`config.mk`:
```
export PLATFORM = ihp-sg13g2
export DESIGN_NAME = bus_arbiter
export DESIGN_NICKNAME = d
export VERILOG_FILES = /design/src/rtl/bus_arbiter_pkg.sv /design/src/rtl/bus_arbiter.sv
export SDC_FILE = /design/constraint.sdc
export NUM_CORES = 1
export LEC_CHECK = 0
export ABC_AREA = 1
export BUFFER_PORTS_ARGS = -buffer_cell sg13g2_buf_2
export CAP_MARGIN = 25
export CORE_AREA = 17 17 80 83
export CTS_CLUSTER_DIAMETER = 120
export CTS_CLUSTER_SIZE = 7
export DETAILED_ROUTE_END_ITERATION = 7
export DIE_AREA = 0 0 97 100
export PLACE_DENSITY_LB_ADDON = 0.15
export REMOVE_ABC_BUFFERS = 1
export SYNTH_ARGS = -nofsm -noshare
export SYNTH_HDL_FRONTEND = slang
export SYNTH_SLANG_ARGS = --single-unit
```
`constraint.sdc`:
```
create_clock -name CLK -period 1.4 [get_ports CLK]
set_clock_uncertainty 0.05 [all_clocks]
set_input_delay 0.14 -clock CLK [delete_from_list [all_inputs] [get_ports CLK]]
set_output_delay 0.14 -clock CLK [all_outputs]
set_load 0.005 [all_outputs]
```
`src/rtl/bus_arbiter_pkg.sv`:
```
// Shared bus definitions: arbiter state encoding, default timing knobs and
// counter sizing helpers. Also imported by the CPU and DMA blocks.
package bus_arbiter_pkg;

  // Bus ownership phases seen by the arbiter (2-bit encoding).
  typedef enum logic [1:0] {
    ST_IDLE    = 2'd0,  // CPU owns the bus
    ST_DRAIN   = 2'd1,  // DMA requested, waiting for the CPU access to finish
    ST_GRANT   = 2'd2,  // DMA owns the bus
    ST_RELEASE = 2'd3   // one-cycle handback to the CPU
  } bus_state_e;

  // Default grant length that counts as an overlong DMA hold.
  localparam int unsigned DEF_MAX_HOLD    = 32;
  // Default number of CPU-owned cycles forced between two DMA grants.
  localparam int unsigned DEF_MIN_CPU_GAP = 2;

  // Hold counter geometry: 8 bits, saturating.
  localparam int unsigned    HOLD_W   = 8;
  localparam int unsigned    HOLD_MAX = 255;
  localparam logic [HOLD_W-1:0] HOLD_SAT = 8'hFF;

  // Gap counter width: clog2(gap+1), but never narrower than one bit so a
  // zero gap still yields a legal (always-zero) counter.
  function automatic int unsigned gap_width(input int unsigned gap);
    if (gap == 0) return 1;
    return $clog2(gap + 1);
  endfunction

endpackage

```
`src/rtl/bus_arbiter.sv`:
```
// DMA/CPU bus arbiter. The CPU owns the bus by default; a DMA request first
// drains any in-flight CPU access, then holds the bus until BR drops. After
// each handback the CPU is guaranteed MIN_CPU_GAP cycles of ownership.
// Overlong grants raise a sticky hold_timeout flag.
module bus_arbiter
  import bus_arbiter_pkg::*;
#(
  parameter int unsigned MAX_HOLD    = DEF_MAX_HOLD,
  parameter int unsigned MIN_CPU_GAP = DEF_MIN_CPU_GAP
) (
  input  logic CLK,
  input  logic reset,
  input  logic BR,
  input  logic cpu_mem_busy,
  input  logic cpu_mem_req,
  output logic BG,
  output logic cpu_stall,
  output logic dma_done,
  output logic hold_timeout
);

  localparam int unsigned GAP_W = gap_width(MIN_CPU_GAP);
  localparam logic [GAP_W-1:0] GAP_LOAD = GAP_W'(MIN_CPU_GAP);
  // A limit above the saturation point can never be reached; all-ones on
  // HOLD_W+1 bits is outside the reachable range of hold_cnt+1.
  localparam logic [HOLD_W:0] HOLD_LIMIT =
    (MAX_HOLD > HOLD_MAX) ? '1 : (HOLD_W+1)'(MAX_HOLD);
  localparam logic [HOLD_W:0] HOLD_ONE = {{HOLD_W{1'b0}}, 1'b1};

  bus_state_e        state, state_nxt;
  logic [GAP_W-1:0]  gap_cnt;
  logic [HOLD_W-1:0] hold_cnt;
  logic [HOLD_W:0]   hold_inc;
  logic              gap_open;
  logic              enter_grant;
  logic              hold_hit;

  // State register; reset wins over any pending transition.
  always_ff @(posedge CLK) begin
    if (reset) state <= ST_IDLE;
    else       state <= state_nxt;
  end

  // Next-state logic. DRAIN waits indefinitely for the CPU access to finish;
  // GRANT is never preempted.
  always_comb begin
    state_nxt = state;
    case (state)
      ST_IDLE:    if (BR && gap_open) state_nxt = ST_DRAIN;
      ST_DRAIN: begin
        if (!BR)                state_nxt = ST_IDLE;
        else if (!cpu_mem_busy) state_nxt = ST_GRANT;
      end
      ST_GRANT:   if (!BR) state_nxt = ST_RELEASE;
      ST_RELEASE: state_nxt = ST_IDLE;
      default:    state_nxt = ST_IDLE;
    endcase
  end

  // Combinational outputs and counter control terms.
  always_comb begin
    cpu_stall   = cpu_mem_req && (state != ST_IDLE);
    gap_open    = (gap_cnt == '0);
    enter_grant = (state == ST_DRAIN) && (state_nxt == ST_GRANT);
    hold_inc    = {1'b0, hold_cnt} + HOLD_ONE;
    // The flag is raised on the edge at which the counter would reach
    // MAX_HOLD, i.e. after MAX_HOLD grant-cycle edges.
    hold_hit    = (state == ST_GRANT) && (hold_inc == HOLD_LIMIT);
  end

  // Registered outputs follow the state being entered, so BG and dma_done
  // line up exactly with GRANT and RELEASE. Reset clears them with no pulse.
  always_ff @(posedge CLK) begin
    if (reset) begin
      BG           <= 1'b0;
      dma_done     <= 1'b0;
      hold_timeout <= 1'b0;
    end else begin
      BG           <= (state_nxt == ST_GRANT);
      dma_done     <= (state_nxt == ST_RELEASE);
      hold_timeout <= hold_timeout | hold_hit;
    end
  end

  // Gap counter: armed on the RELEASE->IDLE handback, then counts down in
  // IDLE; BR is ignored until it reaches zero.
  always_ff @(posedge CLK) begin
    if (reset) begin
      gap_cnt <= '0;
    end else if (state == ST_RELEASE) begin
      gap_cnt <= GAP_LOAD;
    end else if ((state == ST_IDLE) && !gap_open) begin
      gap_cnt <= gap_cnt - GAP_W'(1);
    end
  end

  // Hold counter: cleared on entry to GRANT, counts grant cycles, saturates.
  always_ff @(posedge CLK) begin
    if (reset) begin
      hold_cnt <= '0;
    end else if (enter_grant) begin
      hold_cnt <= '0;
    end else if ((state == ST_GRANT) && (hold_cnt != HOLD_SAT)) begin
      hold_cnt <= hold_inc[HOLD_W-1:0];
    end
  end

  // Grant output must mirror the GRANT state, and a handback is never
  // coincident with a grant.
  a_bg_state: assert property (@(posedge CLK) disable iff (reset)
    BG == (state == ST_GRANT));
  a_done_excl: assert property (@(posedge CLK) disable iff (reset)
    !(BG && dma_done));

endmodule

```
==> key figures, run 1 <==
Final layout
  – Final core occ: 42.9%
  – # fillers: about 250
  – Nets: ~130
  – Post-route insts no fill: 120
  – Most frequent cells in the layout: dfrbpq_1 (15), tiehi (15), inv_1 (14), nand2_1 (14), buf_2 (13)
  – P&R area growth vs syn: 17.4%
  – Share of cells above drive strength 1: 13.3%
  – Diode count: 0
  – Design area: between 1500 and 2000 um2

Floorplanning
  – Die width: between 90 and 100 um
  – Die ar.: 9700 um2
  – Starting Density: between 30% and 40%
  – Tapcell count: 0
  – Core area: between 3000 and 4000 um2
  – IO Pins: 9
  – Row count: 16
  – DIE HEIGHT: ~100 um

Global routing
  – Largest net degree at the start of global routing: 9
  – GRT Util Overall: about 3.5%
  – Global-route wire length before repair: between 3000 and 4000 um
  – Initial antenna violation count: 0
  – Total gr overflow: 0
  – Vias in the first global route: about 610

Route
  – DRC viols: 0
  – Avg WL per Cell: about 17 um
  – 1st-pass router iterations: 4
  – Drt via density: between 5 and 6
  – Overall via count from detail_route: around 630
  – 1st-iter DRT viols: 46
  – Total Wirelength: 2090 um
  – Post-route ant nets: 0

Clock network
  – Total CTS buffers: 5
  – TritonCTS clock tree: done
  – Max clock buf depth: 2
  – Clk sink count: 15
  – Clk root buf: buf_2
  – Resized cells post-CTS: 0
  – Htree depth: 2
  – Clock transition at the registers of the reported paths: around 50 ps
  – Hold Buf Count CTS: 0
  – Post-CTS Setup Bufs: 0
  – Clock Latency Late Sink: about 180 ps

Pwr
  – Power Density: approximately 490 nW/um2
  – P_leak: around 140 nW
  – Peak supply drop: 1250 uV
  – Final Power: around 0.00079 W

Timing
  – Max-fanout violation count: 0
  – Final Hold Fails: 0
  – Slew Limit Fails: 0
  – Setup TNS Final: 0 ps
  – Final worst-path cycle share: between 80 and 90%
  – Tmin final: approximately 1200 ps
  – Fmax: 810 MHz
  – Final setup viols: 0
  – Worst Max-Slew Pin Slew: about 160 ps
  – Slew headroom: between 90% and 100%
  – RSZ-0062 raised after global routing: no

Synthesis
  – XOR/XNOR Fraction of Synth Area: roughly 5.3%
  – Top cell type's share of synthesized area: a little over half
  – Simple-gate share of the synthesized area: 23.7%
  – Ranking of synthesized cells by area: dfrbpq_1 (53%), a21oi_1 (7.9%), nand2_1 (7.4%)
  – Fraction of the mapped netlist area in compound gates: approximately 11%
  – Synth unique cells: 21
  – Cell taking the most area after synthesis: dfrbpq_1
  – Mux contribution to synthesized area: 0%
  – Yosys warnings: 1
  – Synthesized area: around 1400 um2
  – Post-synthesis cell count: between 80 and 90
  – Synth Register Bits: 15
  – Sequential share of the synthesized area: 53.3%
  – Syn Area/Cell: around 15 um2
  – Main combinational cell family by area after synthesis: simple AND/OR/NAND/NOR gates

Run
  – # Max-Cap Violations: 0

Setup path
  – Setup CP Type: flop to flop
  – Critical Path RT: ~1400 ps
  – Crit. End Element: flop
  – Worst R2R Setup Slack: about 170 ps
  – WP data arrival: 1240 ps
  – Crit path max fanout: 8
  – Startpoint Class: flop

Hold path
  – Hold/Removal Path Class: input port to flop

Place
  – Post-DP Area: between 1500 and 2000 um2
  – Gpl congestion: 0.436
  – DP Wirelength: about 1600 um
  – IO Port Bufs: 8
  – Dpl cells: roughly 110

Outcome
  – Status: finished, final reports clean
[state kept, by name, summed over array words and instances, names as in the netlist]
name	count
hold_timeout	1
gap_cnt	2
hold_cnt	8
state	2
dma_done	1
BG	1
[critical path: stages (launching register included)]
cell	delay (ps)
dfrbpq_1	210
nand3_1	170
nor3_2	180
nand4_1	110
buf_1	160
nand2_2	90
nand2_1	60
a21oi_1	70
[cell families after synthesis]
| kind of cell | count (synthesis) |
|---|---|
| AND/OR/NAND/NOR | 38 |
| XOR/XNOR | 5 |
| flip-flops | 15 |
| buffers and inverters | 14 |
| other | 1 |
| AO/OA/AOI/OAI | 16 |
[power breakdown]
| part | internal [W] | switching, W |
|---|---|---|
| logic | 0.00000945 | 0.0000204 |
| clock network | 0.0000727 | 0.0000967 |
| registers | 0.000583 | 0.00000315 |
[routing by layer]
metal | part of all wire (%) | wire length (um) | up-vias | GRT usage, %
Metal5 | 0 | 0 | - | 0
Metal4 | 3.4 | 70 | 0 | 0
Metal3 | 42 | 886 | 20 | 5.62
Metal2 | 54 | 1130 | 259 | 8.90
Metal1 | - | - | 349 | -
[area by class of cell]
class / count / area [um2] / share of cell area, %
clock buffers: 5 / 45.4 / 2.80
clock inverters: 1 / 5.44 / 0.336
inverters: 13 / 70.8 / 4.37
multi-input cells: 59 / 552 / 34.1
flip-flops and latches: 15 / 735 / 45.4
tie cells: 15 / 109 / 6.73
repair buffers: 12 / 102 / 6.28
[worst paths after layout]
path | startpoint | endpoint | depth (start not counted)
max reg2reg | hold_cnt[1] | hold_cnt[5] | 7
min reg2reg | hold_timeout | hold_timeout | 2
max | hold_cnt[1] | hold_cnt[5] | 7
min | BR | dma_done | 2
[synthesized netlist by cell type]
master and n:
nand2_1 14, tiehi 1, xor2_1 1, inv_1 13, a21oi_1 12, nor3_1 3, nor3_2 1, a22oi_1 1
nor2b_1 1, o21ai_1 2, nor2_1 6, and2_1 1, buf_4 1, xnor2_1 4, nand3_1 7, dfrbpq_1 15
nor2_2 1, a221oi_1 1, nand4_1 2, nand3b_1 1, nand2_2 1
[per-stage QoR]
| stage | hold WS, ps | setup WS (ps) |
|---|---|---|
| global placement | 229 | 203 |
| global route | 29.9 | 19.0 |
| CTS | 39.5 | 137 |
| detailed placement | 235 | 161 |
| finish | 47.1 | 165 |
| floorplan | 143 | 201 |
(Power assumes the default switching activity.)
==> run 2, diff against run 1 <==
- CELL_PAD_IN_SITES_DETAIL_PLACEMENT: default -> 1
- CELL_PAD_IN_SITES_GLOBAL_PLACEMENT: default -> 1
==> run 2 against run 1 <==
  * Final area increased by 0.11%
  * Core utilization about the same
  * Critical path depth unchanged
  * Sequential power about the same
  * Sequential share of layout area decreased by 0.051 points
  * Wire length increased by 7.8%
  * Via count decreased by 1.3%
==> key figures, run 2 (synthesized netlist as in run 1, its figures left out) <==
Outcome
  – Status: finished, final reports clean

Timing
  – Setup TNS Final: 0 ps
  – Tmin final: 1170 ps
  – Slew Limit Fails: 0
  – Final Hold Fails: 0
  – Slew headroom: 93.2%
  – Worst Max-Slew Pin Slew: around 170 ps
  – Max-fanout violation count: 0
  – Fmax: between 800 and 900 MHz
  – Final worst-path cycle share: ~83%
  – Final setup viols: 0
  – RSZ-0062 raised after global routing: no

Pwr
  – Peak supply drop: about 4000 uV
  – Power Density: roughly 480 nW/um2
  – P_leak: about 120 nW

Global routing
  – GRT Util Overall: under 10%
  – Initial antenna violation count: 0
  – GR peak layer: Metal2
  – Routing usage on Metal4: 0%
  – Vias in the first global route: 634
  – Largest net degree at the start of global routing: 9
  – Metal2 usage: 10.2%
  – Total gr overflow: 0
  – Global routing usage on Metal3: under 10%
  – Global-route wire length before repair: around 3700 um

Final layout
  – Diode count: 0
  – Share of cells above drive strength 1: between 10 and 15%
  – Most frequent cells in the layout: dfrbpq_1 (15), tiehi (15), inv_1 (14), nand2_1 (14), buf_2 (14)
  – Number of flip-flops in the largest register: 8
  – Reg area: around 730 um2
  – Final core occ: about 43%
  – P&R area growth vs syn: 17.5%
  – Multi-input logic area: 552 um2
  – Nets: about 130
  – # fillers: around 290
  – Largest Register: hold_cnt
  – Regs by FF count: hold_cnt (8), gap_cnt (2), state (2)

Floorplanning
  – Row count: 16
  – Tapcell count: 0
  – Die ar.: a little under 10,000 um2
  – Die width: ~97 um
  – Starting Density: 36.5%
  – DIE HEIGHT: around 100 um
  – Core area: approximately 3800 um2
  – IO Pins: 9

Setup path
  – Crit path max fanout: 4
  – Crit. End Element: flop
  – Critical Path RT: approximately 1400 ps
  – Worst R2R Setup Slack: roughly 230 ps
  – Worst R2R Start: hold_cnt[1]
  – RR Endpoint: hold_cnt[0]
  – WP data arrival: between 1000 and 1500 ps
  – CP Capture Point: hold_cnt[0]
  – Crit. Startpoint: hold_cnt[1]
  – R2R depth: 7
  – Setup CP Type: flop to flop
  – Startpoint Class: flop

Place
  – DP Wirelength: ~1800 um
  – Gpl congestion: 0.436
  – IO Port Bufs: 8

Run
  – # Max-Cap Violations: 0

Clock network
  – Clock transition at the registers of the reported paths: roughly 50 ps
  – Clk sink count: 15
  – Clk root buf: buf_2
  – Max clock buf depth: 2
  – Htree depth: 2
  – Hold Buf Count CTS: 0
  – Clock Latency Late Sink: about 180 ps
  – Total CTS buffers: 5
  – TritonCTS clock tree: done

Route
  – DRC viols: 0
  – Wire length on Metal2: 1290 um
  – Total Wirelength: approximately 2300 um
  – Drt via density: 5.17
  – Routed Metal3 length: approximately 940 um
  – Avg WL per Cell: between 15 and 20 um
  – 1st-iter DRT viols: 27
  – 1st-pass router iterations: 4
  – Post-route ant nets: 0
  – Metal4 wire len: roughly 16 um
  – Overall via count from detail_route: 620

Hold path
  – Hold/Removal Path Class: input port to flop
run 2: cell types whose count changed in the layout (fill, tap and decap cells not counted):
| cell | change |
|---|---|
| buf_2 | +1 |
| buf_1 | -1 |
run 2: per-layer routing:
metal   part of all wire [%]  vias up
Metal1                     -      350
Metal5                     0        -
Metal4                  0.71        0
Metal3                    42        4
Metal2                    57      266
run 2: stage by stage:
stage               instances  hold slack, ps  setup WS [ps]  total power [W]  instance area, um2
floorplan                 102             143            201         0.000612                1470
global placement          113             233            223         0.000624                1560
detailed placement        113             234            150         0.000625                1560
CTS                       119            39.7            134         0.000793                1610
global route              120            36.6           63.3         0.000817                1620
finish                    120            47.3            235         0.000786                1620
run 2: worst max-delay path, stage by stage, from the launching register on:
cell and delay [ps]:
dfrbpq_1 220, nand3_1 170, nor3_2 110, nand4_1 170
buf_2 140, nand2_1 40, nand2_1 50, a21oi_1 80
run 2: worst min path at each step:
stage,from,end,cells after the start
2_1_floorplan,reset,gap_cnt[1],1
3_3_place_gp,hold_timeout,hold_timeout,2
3_5_place_dp,hold_timeout,hold_timeout,2
4_1_cts,BR,dma_done,2
5_1_grt,BR,dma_done,2
6_report,BR,dma_done,2
run 2: report_power, final:
part           switching [W]  internal, W   total, W
sequential        0.00000313     0.000583   0.000586
combinational      0.0000209   0.00000945  0.0000304
clock              0.0000962    0.0000727   0.000169
run 2: layout make-up:
cell class	count	share of cell area, %
Multi-Input combinational cell	59	34.0
Clock inverter	1	0.336
Inverter	13	4.37
Clock buffer	5	2.80
Tie cell	15	6.72
Sequential cell	15	45.4
Timing Repair Buffer	12	6.38
run 2: timing repair:
action                                  CTS  global route
endpoints found under the setup margin    0             5
resized for setup                         0             0
setup buffers                             0             1
==> run 3, diff against run 2 <==
- ABC_AREA: 1 -> 0
- clock period: 1.4 -> 1 ns (I/O delays scaled with it)
==> run 3 against run 2 <==
  * Maximum frequency rose by 24%
  * Non-clock buffer count rose by 3
  * Largest power group unchanged
  * Combinational power rose by 63%
  * Sequential share of layout area fell by 1.2 points
  * Highest routed layer unchanged
==> key figures, run 3 <==
Synthesis
  – Post-synthesis cell count: slightly above 80
  – Sequential share of the synthesized area: a little over half
  – Ranking of synthesized cells by area: dfrbpq_1 (55%), nor3_1 (8.7%), nor2_1 (5.9%)
  – Cell with the most instances after synthesis: dfrbpq_1
  – Synth Register Bits: 15
  – Ys flop type: dfrbpq_1
  – Syn Area/Cell: approximately 17 um2
  – Synth unique cells: 22
  – Synthesized area: between 1000 and 1500 um2
  – Top cell type's share of synthesized area: 54.5%
  – Post-synth top cells: dfrbpq_1 (15), nor3_1 (13), nor2_1 (11)
  – Yosys warnings: 1
  – Cell taking the most area after synthesis: dfrbpq_1

Floorplanning
  – DIE HEIGHT: roughly 100 um
  – Tapcell count: 0
  – Core area: 3770 um2
  – IO Pins: 9
  – Starting Density: a little over a third
  – Die ar.: slightly below 10,000 um2
  – Row count: 16
  – Die width: just under 100 um

Route
  – Drt via density: 5.43
  – 1st-iter DRT viols: 43
  – Avg WL per Cell: 19.5 um
  – Total Wirelength: between 2000 and 2500 um
  – 1st-pass router iterations: 4
  – DRC viols: 0
  – Overall via count from detail_route: 630
  – Post-route ant nets: 0

Final layout
  – Regs by FF count: hold_cnt (8), gap_cnt (2), state (2)
  – Leading cell type in the layout, fill and taps excluded: tiehi
  – # fillers: 280
  – P&R area growth vs syn: 23.7%
  – Number of flip-flops in the largest register: 8
  – Multi-input logic area: about 600 um2
  – Post-route insts no fill: about 120
  – Most frequent cells in the layout: tiehi (15), dfrbpq_1 (14), buf_2 (14)
  – Diode count: 0
  – Share of cells above drive strength 1: between 20% and 30%
  – Reg area: 737 um2
  – Nets: 122
  – Largest Register: hold_cnt

Setup path
  – Crit path max fanout: 5
  – Crit. End Element: flop
  – WP data arrival: between 900 and 1000 ps
  – R2R depth: 5
  – Worst R2R Start: state[0]
  – Critical Path RT: a little over 1000 ps
  – Setup CP Type: flop to flop
  – RR Endpoint: hold_cnt[2]
  – Startpoint Class: flop
  – Worst R2R Setup Slack: 60 ps

Pwr
  – Final Power: approximately 0.0011 W
  – P_leak: around 120 nW
  – Peak supply drop: roughly 3200 uV
  – Power Density: between 600 and 700 nW/um2

Timing
  – Fmax: approximately 1100 MHz
  – Worst Max-Slew Pin Slew: between 150 and 200 ps
  – Slew Limit Fails: 0
  – Final worst-path cycle share: 94.1%
  – Slew headroom: about 92%
  – Final Hold Fails: 0
  – Max-fanout violation count: 0
  – Tmin final: about 940 ps
  – Final setup viols: 0

Clock network
  – Clk root buf: buf_2
  – Clock Latency Late Sink: roughly 190 ps
  – Htree depth: 2
  – TritonCTS clock tree: done
  – Clock transition at the registers of the reported paths: 50 ps
  – Clk sink count: 15
  – Max clock buf depth: 2
  – Total CTS buffers: 5

Place
  – DP Wirelength: between 1500 and 2000 um
  – IO Port Bufs: 8
  – Dpl cells: 108
  – Gpl congestion: 0.451

Run
  – # Max-Cap Violations: 0

Global routing
  – Largest net degree at the start of global routing: 9
  – Vias in the first global route: between 600 and 700
  – Global-route wire length before repair: roughly 3800 um
  – Total gr overflow: 0
  – Initial antenna violation count: 0
  – GRT Util Overall: 3.87%

Hold path
  – Hold/Removal Path Class: input port to flop
  – HP Start: reset
  – Hold Path Depth: 2
  – Worst Hold End: gap_cnt[0]

Outcome
  – Status: finished, final reports clean
## run 3: changes by cell type in the layout (fill, tap and decap cells not counted), moves of 2 or more
cell      before  now
nor2_1         6   10
nand3_1        7    1
inv_1         14    6
nand2b_2       0    2
nor2b_1        1    3
nor3_2         1    4
a21oi_1       12    7
nand2_1       14    3
nor3_1         3   11
buf_1          3    5
xnor2_1        4    0
## run 3: area by class of cell
type / count / share of cell area [%]
flip-flops and latches: 15 / 44.2
inverters: 5 / 1.63
tie cells: 15 / 6.53
repair buffers: 15 / 8.05
clock buffers: 5 / 2.72
clock inverters: 1 / 0.326
multi-input cells: 60 / 36.6
## run 3: where the power goes
| part | total (W) | switching, W | internal (W) |
|---|---|---|---|
| Sequential | 0.000820 | 0.00000370 | 0.000817 |
| Clock | 0.000238 | 0.000136 | 0.000102 |
| Combinational | 0.0000495 | 0.0000279 | 0.0000216 |
| Total | 0.00111 | 0.000168 | 0.000940 |
## run 3: routing by layer
layer / wire length (um) / share of wire [%] / vias to the layer above / GRT usage, %
Metal5: 0 / 0 / - / 0
Metal4: 33 / 1.5 / 0 / 0
Metal2: 1220 / 54 / 276 / 9.80
Metal3: 1010 / 45 / 6 / 6.19
Metal1: - / - / 348 / -
## run 3: repair_timing
action / 4_1_cts / 5_1_grt
pin swaps: 0 / 2
gates cloned: 0 / 0
setup buffers: 0 / 1
endpoints found under the setup margin: 1 / 8
hold buffers: 0 / 1
endpoints found under the hold margin: 0 / 1
resized for setup: 1 / 7
## run 3: metrics by stage
stage,TNS [ps],utilization [%],setup slack [ps],instance area [um2],hold WS (ps)
finish,0,44.2,59.4,1670,23.2
floorplan,0,-,81.4,1450,103
global placement,0,41.3,45.8,1560,195
global route,-1.59,44.2,-1.59,1670,6.71
CTS,0,42.7,26.9,1610,6.20
detailed placement,0,41.3,23.5,1560,205
## run 3: worst max-delay path by stage
stage          startpoint     endpoint
6_report         state[0]  hold_cnt[2]
5_1_grt          state[0]  hold_cnt[6]
4_1_cts          state[1]  hold_cnt[6]
3_5_place_dp     state[1]  hold_cnt[6]
3_3_place_gp     state[1]  hold_cnt[6]
2_1_floorplan    state[1]  hold_cnt[5]
## run 3: kinds of logic after synthesis
kind of cell	after synthesis	share of synthesized area [%]
AO/OA/AOI/OAI	12	8.48
buffers and inverters	5	2.02
multiplexers	1	1.35
AND/OR/NAND/NOR	47	33.1
other	1	0.538
flip-flops	15	54.5
## run 3: worst max-delay path, stage by stage, from the launching register on
cell,delay (ps)
dfrbpq_1,210
nand3b_1,150
buf_1,110
nor2_1,110
nor2b_1,140
nor3_1,40
